===== config.mk =====
export PLATFORM = ihp-sg13g2
export DESIGN_NAME = i2c_master_byte
export DESIGN_NICKNAME = d
export VERILOG_FILES = /design/src/rtl/i2c_pkg.sv /design/src/rtl/i2c_bit_timer.sv /design/src/rtl/i2c_master_byte.sv
export SDC_FILE = /design/constraint.sdc
export NUM_CORES = 1
export LEC_CHECK = 0
export BUFFER_PORTS_ARGS = -buffer_cell sg13g2_buf_2
export CORE_UTILIZATION = 45
export DETAILED_ROUTE_END_ITERATION = 10
export PLACE_DENSITY_LB_ADDON = 0.05
export SLEW_MARGIN = 25
export SYNTH_ARGS = -nofsm -noshare
export SYNTH_HDL_FRONTEND = slang
export SYNTH_HIERARCHICAL = 1
export SYNTH_SLANG_ARGS = --single-unit

===== constraint.sdc =====
create_clock -name clk -period 1.9 [get_ports clk]
set_clock_uncertainty 0.15 [all_clocks]
set_input_delay 0.285 -clock clk [delete_from_list [all_inputs] [get_ports clk]]
set_output_delay 0.285 -clock clk [all_outputs]
set_load 0.05 [all_outputs]

===== src/rtl/i2c_pkg.sv =====
// Shared types and constants for the single-byte I2C master.
//   state_e  : transaction sequencer states
//   PH0..PH3 : the four phases of one bit slot
//   ADDR_W   : slave address width (7 only)
//   DATA_W   : data byte width (8 only)
package i2c_pkg;

  localparam int unsigned ADDR_W = 7;
  localparam int unsigned DATA_W = 8;

  localparam logic [1:0] PH0 = 2'd0;
  localparam logic [1:0] PH1 = 2'd1;
  localparam logic [1:0] PH2 = 2'd2;
  localparam logic [1:0] PH3 = 2'd3;

  typedef enum logic [2:0] {
    IDLE,
    START,
    ADDR,
    ADDR_ACK,
    DATA,
    DATA_ACK,
    STOP,
    DONE
  } state_e;

endpackage


===== src/rtl/i2c_bit_timer.sv =====
// Phase and bit counters for the I2C master.
//   clk, rst_n : clock, asynchronous active-low reset
//   tick       : phase-advance enable from the clock divider
//   clear      : zero both counters (state boundary / idle); wins over tick
//   stall      : hold the phase even if tick=1 (clock stretching)
//   phase      : current phase within the bit slot (PH0..PH3)
//   bit_idx    : slot index within the current state
//   slot_end   : the current tick completes PH3 of the slot
module i2c_bit_timer
  import i2c_pkg::*;
(
  input  logic       clk,
  input  logic       rst_n,
  input  logic       tick,
  input  logic       clear,
  input  logic       stall,
  output logic [1:0] phase,
  output logic [3:0] bit_idx,
  output logic       slot_end
);

  logic [1:0] phase_q;
  logic [3:0] bit_q;
  logic       advance;

  assign advance  = tick & ~stall;
  assign slot_end = advance & (phase_q == PH3);
  assign phase    = phase_q;
  assign bit_idx  = bit_q;

  always_ff @(posedge clk or negedge rst_n) begin
    if (!rst_n) begin
      phase_q <= PH0;
      bit_q   <= 4'd0;
    end else if (clear) begin
      phase_q <= PH0;
      bit_q   <= 4'd0;
    end else if (advance) begin
      // Phase wraps PH3 -> PH0 on its own; the bit index steps at each slot end.
      phase_q <= phase_q + 2'd1;
      if (phase_q == PH3) begin
        bit_q <= bit_q + 4'd1;
      end
    end
  end

endmodule


===== src/rtl/i2c_master_byte.sv =====
// Single-byte I2C master: START, 7-bit address + R/W, ACK, one data byte,
// ACK/NACK, STOP on open-drain SCL/SDA, paced by a one-clk tick enable.
//   clk, rst_n      : clock, asynchronous active-low reset
//   tick            : phase-advance enable from the clock divider
//   start           : request; accepted only in IDLE
//   addr, rw, wdata : latched on accept
//   rdata           : read byte, valid with done when rw=1
//   busy, done      : busy from accept until done; done is a one-clk pulse
//   ack_err         : a slave NACK was seen; held until the next accept
//   scl_oe, sda_oe  : 1 pulls the line low, 0 releases it
//   sda_in, scl_in  : sampled pads; scl_in only matters with stretching
// Optional feature macro: I2C_CLK_STRETCH_EN (slave clock stretching in P2/P3).
module i2c_master_byte
  import i2c_pkg::*;
(
  input  logic              clk,
  input  logic              rst_n,
  input  logic              tick,
  input  logic              start,
  input  logic [ADDR_W-1:0] addr,
  input  logic              rw,
  input  logic [DATA_W-1:0] wdata,
  output logic [DATA_W-1:0] rdata,
  output logic              busy,
  output logic              done,
  output logic              ack_err,
  output logic              scl_oe,
  output logic              sda_oe,
  input  logic              sda_in,
  input  logic              scl_in
);

  state_e state_q, state_d;

  logic [ADDR_W-1:0] addr_q;
  logic              rw_q;
  logic [DATA_W-1:0] wdata_q;
  logic [DATA_W-1:0] rdata_q, rdata_d;
  logic              ack_err_q, ack_err_d;

  logic        accept, clear, stall, slot_end, sample, scl_high, last_bit;
  logic [1:0]  phase;
  logic [3:0]  bit_idx;
  logic [2:0]  bit_sel;
  logic [ADDR_W:0] addr_byte;

`ifdef I2C_CLK_STRETCH_EN
  // A slave holding SCL low while we release it freezes the slot.
  assign stall = scl_high & ~scl_in;
`else
  logic unused_scl_in;
  assign unused_scl_in = scl_in;
  assign stall         = 1'b0;
`endif

  i2c_bit_timer u_bit_timer (
    .clk      (clk),
    .rst_n    (rst_n),
    .tick     (tick),
    .clear    (clear),
    .stall    (stall),
    .phase    (phase),
    .bit_idx  (bit_idx),
    .slot_end (slot_end)
  );

  assign scl_high  = (phase == PH2) || (phase == PH3);
  assign sample    = tick & ~stall & (phase == PH2);
  assign last_bit  = (bit_idx == 4'd7);
  assign bit_sel   = 3'd7 - bit_idx[2:0];
  assign addr_byte = {addr_q, rw_q};

  // Next-state, counter clear and data capture.
  always_comb begin
    state_d   = state_q;
    clear     = 1'b0;
    accept    = 1'b0;
    ack_err_d = ack_err_q;
    rdata_d   = rdata_q;
    unique case (state_q)
      IDLE: begin
        clear = 1'b1;
        if (start) begin
          accept    = 1'b1;
          ack_err_d = 1'b0;
          state_d   = START;
        end
      end
      START: begin
        if (slot_end) begin
          clear   = 1'b1;
          state_d = ADDR;
        end
      end
      ADDR: begin
        if (slot_end && last_bit) begin
          clear   = 1'b1;
          state_d = ADDR_ACK;
        end
      end
      ADDR_ACK: begin
        if (sample && sda_in) begin
          ack_err_d = 1'b1;
        end
        // The ACK was sampled at the end of P2, so ack_err_q is current here.
        if (slot_end) begin
          clear   = 1'b1;
          state_d = ack_err_q ? STOP : DATA;
        end
      end
      DATA: begin
        if (sample && rw_q) begin
          rdata_d = {rdata_q[DATA_W-2:0], sda_in};
        end
        if (slot_end && last_bit) begin
          clear   = 1'b1;
          state_d = DATA_ACK;
        end
      end
      DATA_ACK: begin
        if (sample && !rw_q && sda_in) begin
          ack_err_d = 1'b1;
        end
        if (slot_end) begin
          clear   = 1'b1;
          state_d = STOP;
        end
      end
      STOP: begin
        if (slot_end) begin
          clear   = 1'b1;
          state_d = DONE;
        end
      end
      DONE: begin
        clear   = 1'b1;
        state_d = IDLE;
      end
      default: state_d = IDLE;
    endcase
  end

  // Bus drive is a pure function of state and phase, so reset releases it at once.
  always_comb begin
    scl_oe = 1'b0;
    sda_oe = 1'b0;
    unique case (state_q)
      START: sda_oe = scl_high;
      ADDR: begin
        scl_oe = ~scl_high;
        sda_oe = ~addr_byte[bit_sel];
      end
      ADDR_ACK, DATA_ACK: scl_oe = ~scl_high;
      DATA: begin
        scl_oe = ~scl_high;
        sda_oe = ~rw_q & ~wdata_q[bit_sel];
      end
      STOP: begin
        scl_oe = (phase == PH0);
        sda_oe = ~scl_high;
      end
      default: begin
        scl_oe = 1'b0;
        sda_oe = 1'b0;
      end
    endcase
  end

  always_ff @(posedge clk or negedge rst_n) begin
    if (!rst_n) begin
      state_q   <= IDLE;
      addr_q    <= '0;
      rw_q      <= 1'b0;
      wdata_q   <= '0;
      rdata_q   <= '0;
      ack_err_q <= 1'b0;
    end else begin
      state_q   <= state_d;
      rdata_q   <= rdata_d;
      ack_err_q <= ack_err_d;
      if (accept) begin
        addr_q  <= addr;
        rw_q    <= rw;
        wdata_q <= wdata;
      end
    end
  end

  assign rdata   = rdata_q;
  assign ack_err = ack_err_q;
  assign done    = (state_q == DONE);
  assign busy    = (state_q != IDLE) && (state_q != DONE);

endmodule


==> key figures, run 1 <==
Run status
  • Status: finished, final reports clean

Run
  • Total of max-cap violations: 0

Layout
  • Storage cell area: 0.00167 mm²
  • Layout net count: 229
  • Fill count: 417
  • P&R area growth vs syn: 11.7%
  • Area of the multi-input gates: 0.00132 mm²
  • Layout cell share with drive strength beyond 1: 0.242
  • # diodes: 0

Logic synthesis
  • Top-count cell post-synth: dfrbpq_1
  • Largest family of logic cells by synthesized area: multiplexers
  • XOR/XNOR Fraction of Synth Area: 0.00901
  • Synth top area share: 0.517
  • Post-synthesis mux area share: 0.181
  • YS warnings: 4
  • Mapped Avg Cell Area: 20.5 µm²
  • Synth area leaders: dfrbpq_1, mux2_1, o21ai_1
  • Seq/Total Area, Yosys: 0.517
  • Synthesized instance count: 157
  • Count of state elements after synthesis: 34
  • Synth unique cells: 29
  • Mapped Area: 0.00322 mm²
  • Most used DFF post-synth: dfrbpq_1
  • Yosys top cell by area: dfrbpq_1
  • Simple-gate share of the synthesized area: 0.155
  • Compound-Gate Fraction of Synth Area: 0.0630
  • Post-synth top cells: dfrbpq_1, mux2_1, o21ai_1

Placement
  • Port bufs: 33
  • Gpl congestion: 0.487
  • HPWL after DPL: 4070 µm

Global routing
  • Congestion Overflow GR: 0
  • Global-route usage over all layers: 0.0565
  • Pin count of the biggest net entering global routing: 9
  • Vias in the first global route: 1386
  • Initial antenna violation count: 0
  • First-pass GRT wire length: 8710 µm

Power
  • Seq pwr share: 0.587
  • Net Sw Frac: 0.256
  • Lkg Pwr: 0.226 µW
  • NetSw: 614 µW
  • Pwr per Cell Area: 667 mW/mm²
  • Worst vdd ir: 4790 µV
  • Part of the power in the clock network: 0.148
  • Int Pwr: 1790 µW
  • Combinational fraction of design power: 0.265

STA
  • Hold Vio Cnt, Final: 0
  • Worst hold margin: 0.0924 ns
  • Tmin final: 1.71 ns
  • Measured slew at the worst slew-check pin: 0.289 ns
  • Top achievable clock speed: 584 MHz
  • Slew HR: 0.885
  • Setup TNS: 0 ns
  • Unrepaired setup endpoints after global routing: false
  • Max-slew violations: 0
  • Max-fanout violation count: 0
  • Final worst path period share: 0.902
  • Setup violations, final: 0

Detailed routing
  • Routed vias: 1262
  • TritonRoute pass-1 iters: 4
  • Residual DRC count: 0
  • Via-to-Cell Ratio: 5.98
  • Final wirelength: 5270 µm
  • ANT nets after route: 0
  • DR WL/cell: 25.0 µm
  • Initial DRC count: 77

CTS
  • Num CTS Buffers: 9
  • Post-CTS Setup Inserts: 0
  • Post-CTS Resized: 0
  • # clock sinks: 34
  • Cts hold-fix bufs: 0
  • Clk slew on worst S/H paths: 0.04 ns
  • CTS root buffer: buf_4
  • CTS tree: done
  • Max H-tree Level: 3
  • Worst-Skew Late Latency: 0.22 ns
  • Max Buffers Root-to-Sink: 2

Floorplan
  • Well Taps: 0
  • Core ar.: 0.00699 mm²
  • Chip height: 120 µm
  • Die X: 120 µm
  • Die area: 0.0143 mm²
  • # IOs: 35
  • Cell Rows: 22
  • Starting Density: 0.461

Worst setup path
  • Worst setup EP type: primary output
  • Arrival time worst endpoint: 1.28 ns
  • Setup crit start kind: register
  • CP Max Fanout: 8
  • R2R Setup Slk: 0.46 ns
  • Crit path required time: 1.46 ns
  • WS Path Type: register to primary output

Hold path
  • Tightest Hold Check Type: input port to register
## power by group through the flow
stage / logic [µW] / registers [µW] / clock network (µW)
finish: 636 / 1410 / 355
global route: 713 / 1440 / 402
CTS: 644 / 1420 / 366
detailed placement: 640 / 1430 / 0
global placement: 629 / 1420 / 0
floorplan: 588 / 1390 / 0
## cell type report
class | instances | area share
clock inverters | 6 | 0.00908
tie cells | 2 | 0.00403
multi-input cells | 107 | 0.366
clock buffers | 9 | 0.0363
flip-flops and latches | 34 | 0.463
inverters | 7 | 0.0126
repair buffers | 46 | 0.109
## worst paths after layout
check | from | end | cells past startpoint
worst max-delay path | u_bit_timer/bit_idx[0] | sda_oe | 6
worst min-delay path | sda_in | ack_err | 3
worst max register to register | u_bit_timer/phase[1] | u_bit_timer/bit_idx[3] | 7
worst min register to register | ack_err | ack_err | 2
max in group asynchronous | rst_n | wdata_q[2] | 2
min in group asynchronous | rst_n | rdata[2] | 1
## worst max-delay path, cell delays in order, from the launching register on
cell and delay, ns:
dfrbpq_1 0.23, buf_1 0.19, o21ai_1 0.12, mux4_1 0.20, a22oi_1 0.09, nand2_1 0.07, buf_2 0.15
## state kept, by name, summed over array words and instances, names as in the netlist
register,count
state_q,3
rw_q,1
ack_err,1
u_bit_timer/phase,2
u_bit_timer/bit_idx,4
addr_q,7
rdata,8
wdata_q,8
## layer usage
metal | track usage | wire, µm
Metal5 | 0 | 0
Metal4 | 0.00267 | 158
Metal3 | 0.0894 | 2390
Metal2 | 0.140 | 2720
## placed cells by master (no fill, tap or decap)
master    count
mux4_1        2
nor2_2        1
nand4_1       4
and4_1        1
nand2_2       2
nor3_2        1
tielo         2
a21oi_1       4
inv_2         1
buf_4         9
mux2_1       28
nand3b_1      2
nor4_2        1
buf_1        13
a22oi_1       2
nand2b_2      2
and2_1        3
buf_2        33
nand2_1       9
nor2b_1       5
inv_1        11
nor2_1       12
o21ai_1      16
nor3_1        4
inv_4         1
xnor2_1       2
dfrbpq_1     34
nand2b_1      6
## logic make-up (layout without fill, tap and decap cells)
family	after synthesis	after routing
and+or+nand+nor	53	53
DFF	34	34
muxes	30	30
AOI/OAI and AO/OA	22	22
buffers and inverters	15	68
xor gates and xnor gates	2	2
other	1	2
## stage by stage
step / area [µm²] / power, µW / instances / setup slack, ns / utilization
3_5_place_dp: 3430 / 2070 / 196 / 0.401 / 0.492
6_report: 3600 / 2400 / 211 / 0.187 / 0.515
3_3_place_gp: 3430 / 2050 / 196 / 0.408 / 0.492
4_1_cts: 3600 / 2430 / 211 / 0.153 / 0.515
2_1_floorplan: 3230 / 1980 / 158 / 0.377 / -
5_1_grt: 3600 / 2550 / 211 / 0.0238 / 0.515
Power figures use the tool's default switching activity.
==> inputs of run 2 (changes only) <==
--- a/config.mk
+++ b/config.mk
@@ -6,7 +6,7 @@
 export NUM_CORES = 1
 export LEC_CHECK = 0
 export BUFFER_PORTS_ARGS = -buffer_cell sg13g2_buf_2
-export CORE_UTILIZATION = 45
+export CORE_UTILIZATION = 55
 export DETAILED_ROUTE_END_ITERATION = 10
 export PLACE_DENSITY_LB_ADDON = 0.05
 export SLEW_MARGIN = 25
==> key figures, run 2 (synthesis results as in run 1) <==
Power
  • Seq pwr share: 0.589 (+0.002)
  • NetSw: 609 µW (-0.76%)
  • Lkg Pwr: 0.135 µW (-40%)
  • Net Sw Frac: 0.254 (-0.00141)
  • Pwr per Cell Area: 667 mW/mm² (about the same)
  • Part of the power in the clock network: 0.146 (-0.002)
  • Int Pwr: 1790 µW (about the same)
  • Worst vdd ir: 2700 µV (-44%)
  • Combinational fraction of design power: 0.264 (about the same)

STA
  • Setup ws final: 0.167 ns (-0.0196 ns)
  • Unrepaired setup endpoints after global routing: false
  • Tmin final: 1.73 ns (+0.0196 ns)
  • Setup TNS: 0 ns (unchanged)
  • Worst hold margin: 0.0874 ns (-0.00500 ns)
  • Max-slew violations: 0 (unchanged)
  • Slew HR: 0.882 (-0.00291)
  • Final worst path period share: 0.912 (+0.0103)
  • Hold Vio Cnt, Final: 0 (unchanged)
  • Max-fanout violation count: 0 (unchanged)
  • Measured slew at the worst slew-check pin: 0.297 ns (+0.00730 ns)
  • Top achievable clock speed: 577 MHz (-1.1%)
  • Setup violations, final: 0 (unchanged)

Worst setup path
  • WS Path Type: register to primary output
  • Critical Path Slowest Stage Cell: dfrbpq_1
  • Worst setup EP type: primary output
  • Worst r2r dst: u_bit_timer/bit_idx[3]
  • Arrival time worst endpoint: 1.30 ns (+0.02 ns)
  • Family with the most delay on the worst path: buffers and inverters
  • Crit path required time: 1.46 ns (about the same)
  • Slowest Stage Delay on Critical Path: 0.25 ns (+0.02 ns)
  • Buffers and inverters on the worst path: 2 (unchanged)
  • FF-to-FF Start: u_bit_timer/phase[1]
  • R2R Setup Slk: 0.40 ns (-0.06 ns)
  • Setup crit start kind: register
  • Reg2reg path depth: 7 (unchanged)
  • CP most frequent cell: o21ai_1
  • CP Max Fanout: 8 (unchanged)
  • Crit-path cells: buf_1 -> o21ai_1 -> mux4_1 -> o21ai_1 -> nand2_1 -> buf_2

Hold path
  • Hold EP: ack_err
  • HP Start: sda_in
  • Hold path depth: 3 (unchanged)
  • Tightest Hold Check Type: input port to register

CTS
  • Max Buffers Root-to-Sink: 2 (unchanged)
  • Num CTS Buffers: 9 (unchanged)
  • CTS tree: done
  • Cts hold-fix bufs: 0 (unchanged)
  • Clk slew on worst S/H paths: 0.04 ns (about the same)
  • # clock sinks: 34 (unchanged)
  • Max H-tree Level: 3 (unchanged)
  • CTS root buffer: buf_4
  • Worst-Skew Late Latency: 0.22 ns (about the same)
  • Post-CTS Setup Inserts: 0 (unchanged)
  • Post-CTS Resized: 0 (unchanged)

Layout
  • Layout cell share with drive strength beyond 1: 0.248 (+0.00591)
  • # diodes: 0 (unchanged)
  • Layout net count: 228 (-0.44%)
  • Storage cell area: 0.00167 mm² (unchanged)
  • Most frequent cells in the layout: dfrbpq_1, buf_2, mux2_1, o21ai_1, nor2_1
  • P&R area growth vs syn: 11.5%
  • Fill count: 282 (-32%)
  • Area of the multi-input gates: 0.00132 mm² (unchanged)
  • Post-route cell area: 0.00359 mm² (-0.15%)

Run status
  • Status: finished, final reports clean

Detailed routing
  • ANT nets after route: 0 (unchanged)
  • DR WL/cell: 22.9 µm (-8.3%)
  • Initial DRC count: 35 (-55%)
  • Routed vias: 1215 (-3.7%)
  • Via-to-Cell Ratio: 5.79 (-3.3%)
  • Final wirelength: 4800 µm (-8.8%)
  • TritonRoute pass-1 iters: 4 (unchanged)
  • Residual DRC count: 0 (unchanged)

Placement
  • Port bufs: 33 (unchanged)
  • Placement Setup Slack: 0.382 ns (-0.0185 ns)
  • Dpl cell area: 0.00343 mm² (-0.16%)
  • HPWL after DPL: 3800 µm (-6.4%)
  • Gpl congestion: 0.501 (+2.9%)

Floorplan
  • Starting Density: 0.592 (+0.130)
  • Well Taps: 0 (unchanged)
  • Die area: 0.0124 mm² (-13%)
  • Core ar.: 0.00545 mm² (-22%)
  • Chip height: 112 µm (-6.8%)
  • Die X: 112 µm (-6.8%)
  • Cell Rows: 19 (-14%)
  • # IOs: 35 (unchanged)

Global routing
  • Global-route usage over all layers: 0.0590 (+0.00246)
  • Congestion Overflow GR: 0 (unchanged)
  • Initial antenna violation count: 0 (unchanged)
  • Pin count of the biggest net entering global routing: 9 (unchanged)
  • First-pass GRT wire length: 7980 µm (-8.4%)
  • Vias in the first global route: 1299 (-6.3%)

Run
  • Total of max-cap violations: 0 (unchanged)
## run 2: cell types whose count changed in the layout (fill, tap and decap cells not counted), sizes merged
cell,previous run,this run
buf,55,54
## run 2: power by group through the flow
| stage | sequential [µW] | clock [µW] | combinational [µW] |
|---|---|---|---|
| global route | 1440 | 391 | 692 |
| global placement | 1420 | 0 | 616 |
| CTS | 1420 | 362 | 636 |
| finish | 1410 | 351 | 634 |
| detailed placement | 1430 | 0 | 633 |
| floorplan | 1390 | 0 | 588 |
## run 2: worst reg2reg max path: cells and delay by family, from the launching register on
| kind | cells | stage delay [ns] |
|---|---|---|
| mux | 1 | 0.12 |
| simple gates | 3 | 0.43 |
| compound gates | 1 | 0.12 |
| flops | 1 | 0.24 |
| buf+inv | 2 | 0.32 |
## run 2: through the flow
stage,utilization,cells,power (µW)
after floorplan,-,158,1980
after global placement,0.630,195,2040
after CTS,0.660,210,2410
final,0.660,210,2400
after global routing,0.660,210,2520
after detailed placement,0.630,195,2060
## run 2: worst max path at each step
stage	startpoint	to	slack, ns	depth (start not counted)
floorplan	state_q[0]	busy	0.38	4
global placement	u_bit_timer/bit_idx[0]	sda_oe	0.41	6
detailed placement	tick	u_bit_timer/bit_idx[3]	0.38	8
CTS	u_bit_timer/bit_idx[0]	sda_oe	0.16	6
global route	u_bit_timer/bit_idx[0]	sda_oe	0.03	6
finish	u_bit_timer/bit_idx[0]	sda_oe	0.17	6
## run 2: area by class of cell
type	instances	area share
tie	2	0.00404
sequential	34	0.464
timing repair buffer	45	0.108
inverter	7	0.0126
clock buffer	9	0.0364
multi-input combinational	107	0.366
clock inverter	6	0.00909
## run 2: layer usage
metal	up-vias	track usage	wire length [µm]
Metal2	525	0.152	2590
Metal5	-	0	6
Metal3	15	0.0917	2130
Metal1	673	-	-
Metal4	2	0	70
==> inputs of run 3 (changes only) <==
--- a/config.mk
+++ b/config.mk
@@ -5,9 +5,9 @@
 export SDC_FILE = /design/constraint.sdc
 export NUM_CORES = 1
 export LEC_CHECK = 0
-export BUFFER_PORTS_ARGS = -buffer_cell sg13g2_buf_2
-export CORE_UTILIZATION = 55
+export CORE_UTILIZATION = 60
 export DETAILED_ROUTE_END_ITERATION = 10
+export DONT_BUFFER_PORTS = 1
 export PLACE_DENSITY_LB_ADDON = 0.05
 export SLEW_MARGIN = 25
 export SYNTH_ARGS = -nofsm -noshare
==> key figures, run 3 (synthesis results as in run 1) <==
Detailed routing
  • Final wirelength: 4530 µm (-5.7%)
  • Routed vias: 1099 (-9.5%)
  • TritonRoute pass-1 iters: 3 (-1)
  • ANT nets after route: 0 (unchanged)
  • Via-to-Cell Ratio: 6.11 (+5.5%)
  • Residual DRC count: 0 (unchanged)
  • Initial DRC count: 46 (+31%)
  • DR WL/cell: 25.2 µm (+10%)

Global routing
  • Initial antenna violation count: 0 (unchanged)
  • Congestion Overflow GR: 0 (unchanged)
  • Pin count of the biggest net entering global routing: 35 (+26)
  • First-pass GRT wire length: 7370 µm (-7.8%)
  • Vias in the first global route: 1159 (-11%)
  • Global-route usage over all layers: 0.0578 (-0.00119)

CTS
  • Worst-Skew Late Latency: 0.22 ns (about the same)
  • Max Buffers Root-to-Sink: 2 (unchanged)
  • Max H-tree Level: 3 (unchanged)
  • CTS root buffer: buf_4
  • Post-CTS Setup Inserts: 0 (unchanged)
  • Num CTS Buffers: 9 (unchanged)
  • Clk slew on worst S/H paths: 0.04 ns (about the same)
  • # clock sinks: 34 (unchanged)
  • CTS tree: done

Hold path
  • Tightest Hold Check Type: input port to register
  • Hold EP: ack_err
  • Hold path depth: 2 (-1)
  • HP Start: sda_in

Worst setup path
  • Crit-path cells: buf_1 -> o21ai_1 -> mux4_1 -> a22oi_1 -> nand2_1 -> buf_1
  • Reg2reg path depth: 7 (unchanged)
  • Critical Path Slowest Stage Cell: dfrbpq_1
  • Worst setup EP type: primary output
  • Setup crit start kind: register
  • Crit path required time: 1.46 ns (about the same)
  • Worst r2r dst: u_bit_timer/bit_idx[2]
  • CP most frequent cell: buf_1
  • Slowest Stage Delay on Critical Path: 0.26 ns (about the same)
  • Buffers and inverters on the worst path: 2 (unchanged)
  • Arrival time worst endpoint: 1.30 ns (about the same)
  • CP Max Fanout: 8 (unchanged)
  • R2R Setup Slk: 0.42 ns (+0.02 ns)
  • WS Path Type: register to primary output
  • FF-to-FF Start: u_bit_timer/bit_idx[0]
  • Family with the most delay on the worst path: buffers and inverters

Floorplan
  • Starting Density: 0.615 (+0.0234)
  • Core ar.: 0.00524 mm² (-3.8%)
  • Cell Rows: 19 (unchanged)
  • Chip height: 108 µm (-2.9%)
  • # IOs: 35 (unchanged)
  • Die area: 0.0117 mm² (-5.8%)
  • Die X: 108 µm (-2.9%)
  • Well Taps: 0 (unchanged)

Power
  • Pwr per Cell Area: 706 mW/mm² (+5.9%)
  • Worst vdd ir: 6910 µV (+160%)
  • Lkg Pwr: 0.139 µW (+3.1%)

STA
  • Final worst path period share: 0.915 (+0.00316)
  • Unrepaired setup endpoints after global routing: false
  • Tmin final: 1.74 ns (+0.00601 ns)
  • Hold Vio Cnt, Final: 0 (unchanged)
  • Setup TNS: 0 ns (unchanged)
  • Setup violations, final: 0 (unchanged)
  • Max-slew violations: 0 (unchanged)
  • Top achievable clock speed: 575 MHz (-0.35%)
  • Measured slew at the worst slew-check pin: 0.534 ns (+0.237 ns)
  • Max-fanout violation count: 2 (+2)
  • Slew HR: 0.787 (-0.0947)

Layout
  • # diodes: 0 (unchanged)
  • Post-route cell area: 0.00334 mm² (-7.0%)
  • Layout net count: 198 (-13%)
  • P&R area growth vs syn: 3.72%
  • Most common cell after layout, fill and taps aside: dfrbpq_1
  • Fill count: 248 (-12%)
  • Most frequent cells in the layout: dfrbpq_1, mux2_1, o21ai_1, nor2_1
  • Layout cell share with drive strength beyond 1: 0.106 (-0.142)

Placement
  • Port bufs: 0 (-100%)
  • HPWL after DPL: 3370 µm (-11%)
  • Dpl cell area: 0.00313 mm² (-8.8%)
  • Gpl congestion: 0.492 (-1.6%)

Run
  • Total of max-cap violations: 0 (unchanged)

Run status
  • Failing checks: fanout limit
  • Status: finished with violations
[run 3: metrics by stage]
step	setup slack [ns]	std cells	hold slack (ns)	total power, µW	util
finish	0.161	180	0.0151	2360	0.638
CTS	0.111	177	0.00409	2360	0.628
floorplan	0.377	158	0.147	1980	-
global route	0.0467	180	0.00198	2490	0.638
detailed placement	0.360	162	0.161	2020	0.597
global placement	0.364	162	0.158	2000	0.597
[run 3: area by class of cell]
class	instances	area [µm²]	area share
clock buffer	9	131	0.0391
clock inverter	6	32.7	0.00977
inverter	7	45.4	0.0136
multi-input combinational	107	1320	0.394
sequential	34	1670	0.498
tie	2	14.5	0.00434
timing repair buffer	15	138	0.0413
[run 3: how the worst max path moves through the flow]
stage	startpoint	endpoint	slack (ns)	depth (start not counted)
6_report	u_bit_timer/bit_idx[0]	sda_oe	0.16	6
5_1_grt	u_bit_timer/bit_idx[0]	sda_oe	0.05	6
4_1_cts	u_bit_timer/bit_idx[0]	sda_oe	0.11	6
3_5_place_dp	u_bit_timer/bit_idx[0]	sda_oe	0.36	6
3_3_place_gp	u_bit_timer/bit_idx[0]	sda_oe	0.36	6
2_1_floorplan	state_q[0]	busy	0.38	4
[run 3: metal layers]
| layer | global-route usage | wire length, µm | up-vias |
|---|---|---|---|
| Metal5 | 0 | 0 | - |
| Metal4 | 0 | 43 | 0 |
| Metal3 | 0.0905 | 2070 | 9 |
| Metal2 | 0.148 | 2420 | 477 |
| Metal1 | - | - | 613 |
[run 3: timing repair]
action | in CTS | in global routing
setup endpoints to repair | 0 | 1
endpoints found under the hold margin | 0 | 20
hold buffers | 0 | 3
gates resized for setup | 0 | 1
[run 3: power by group]
| part | total, µW | internal [µW] | switching, µW |
|---|---|---|---|
| clock | 342 | 182 | 159 |
| sequential | 1430 | 1290 | 139 |
| combinational | 593 | 299 | 294 |
| total | 2360 | 1770 | 592 |
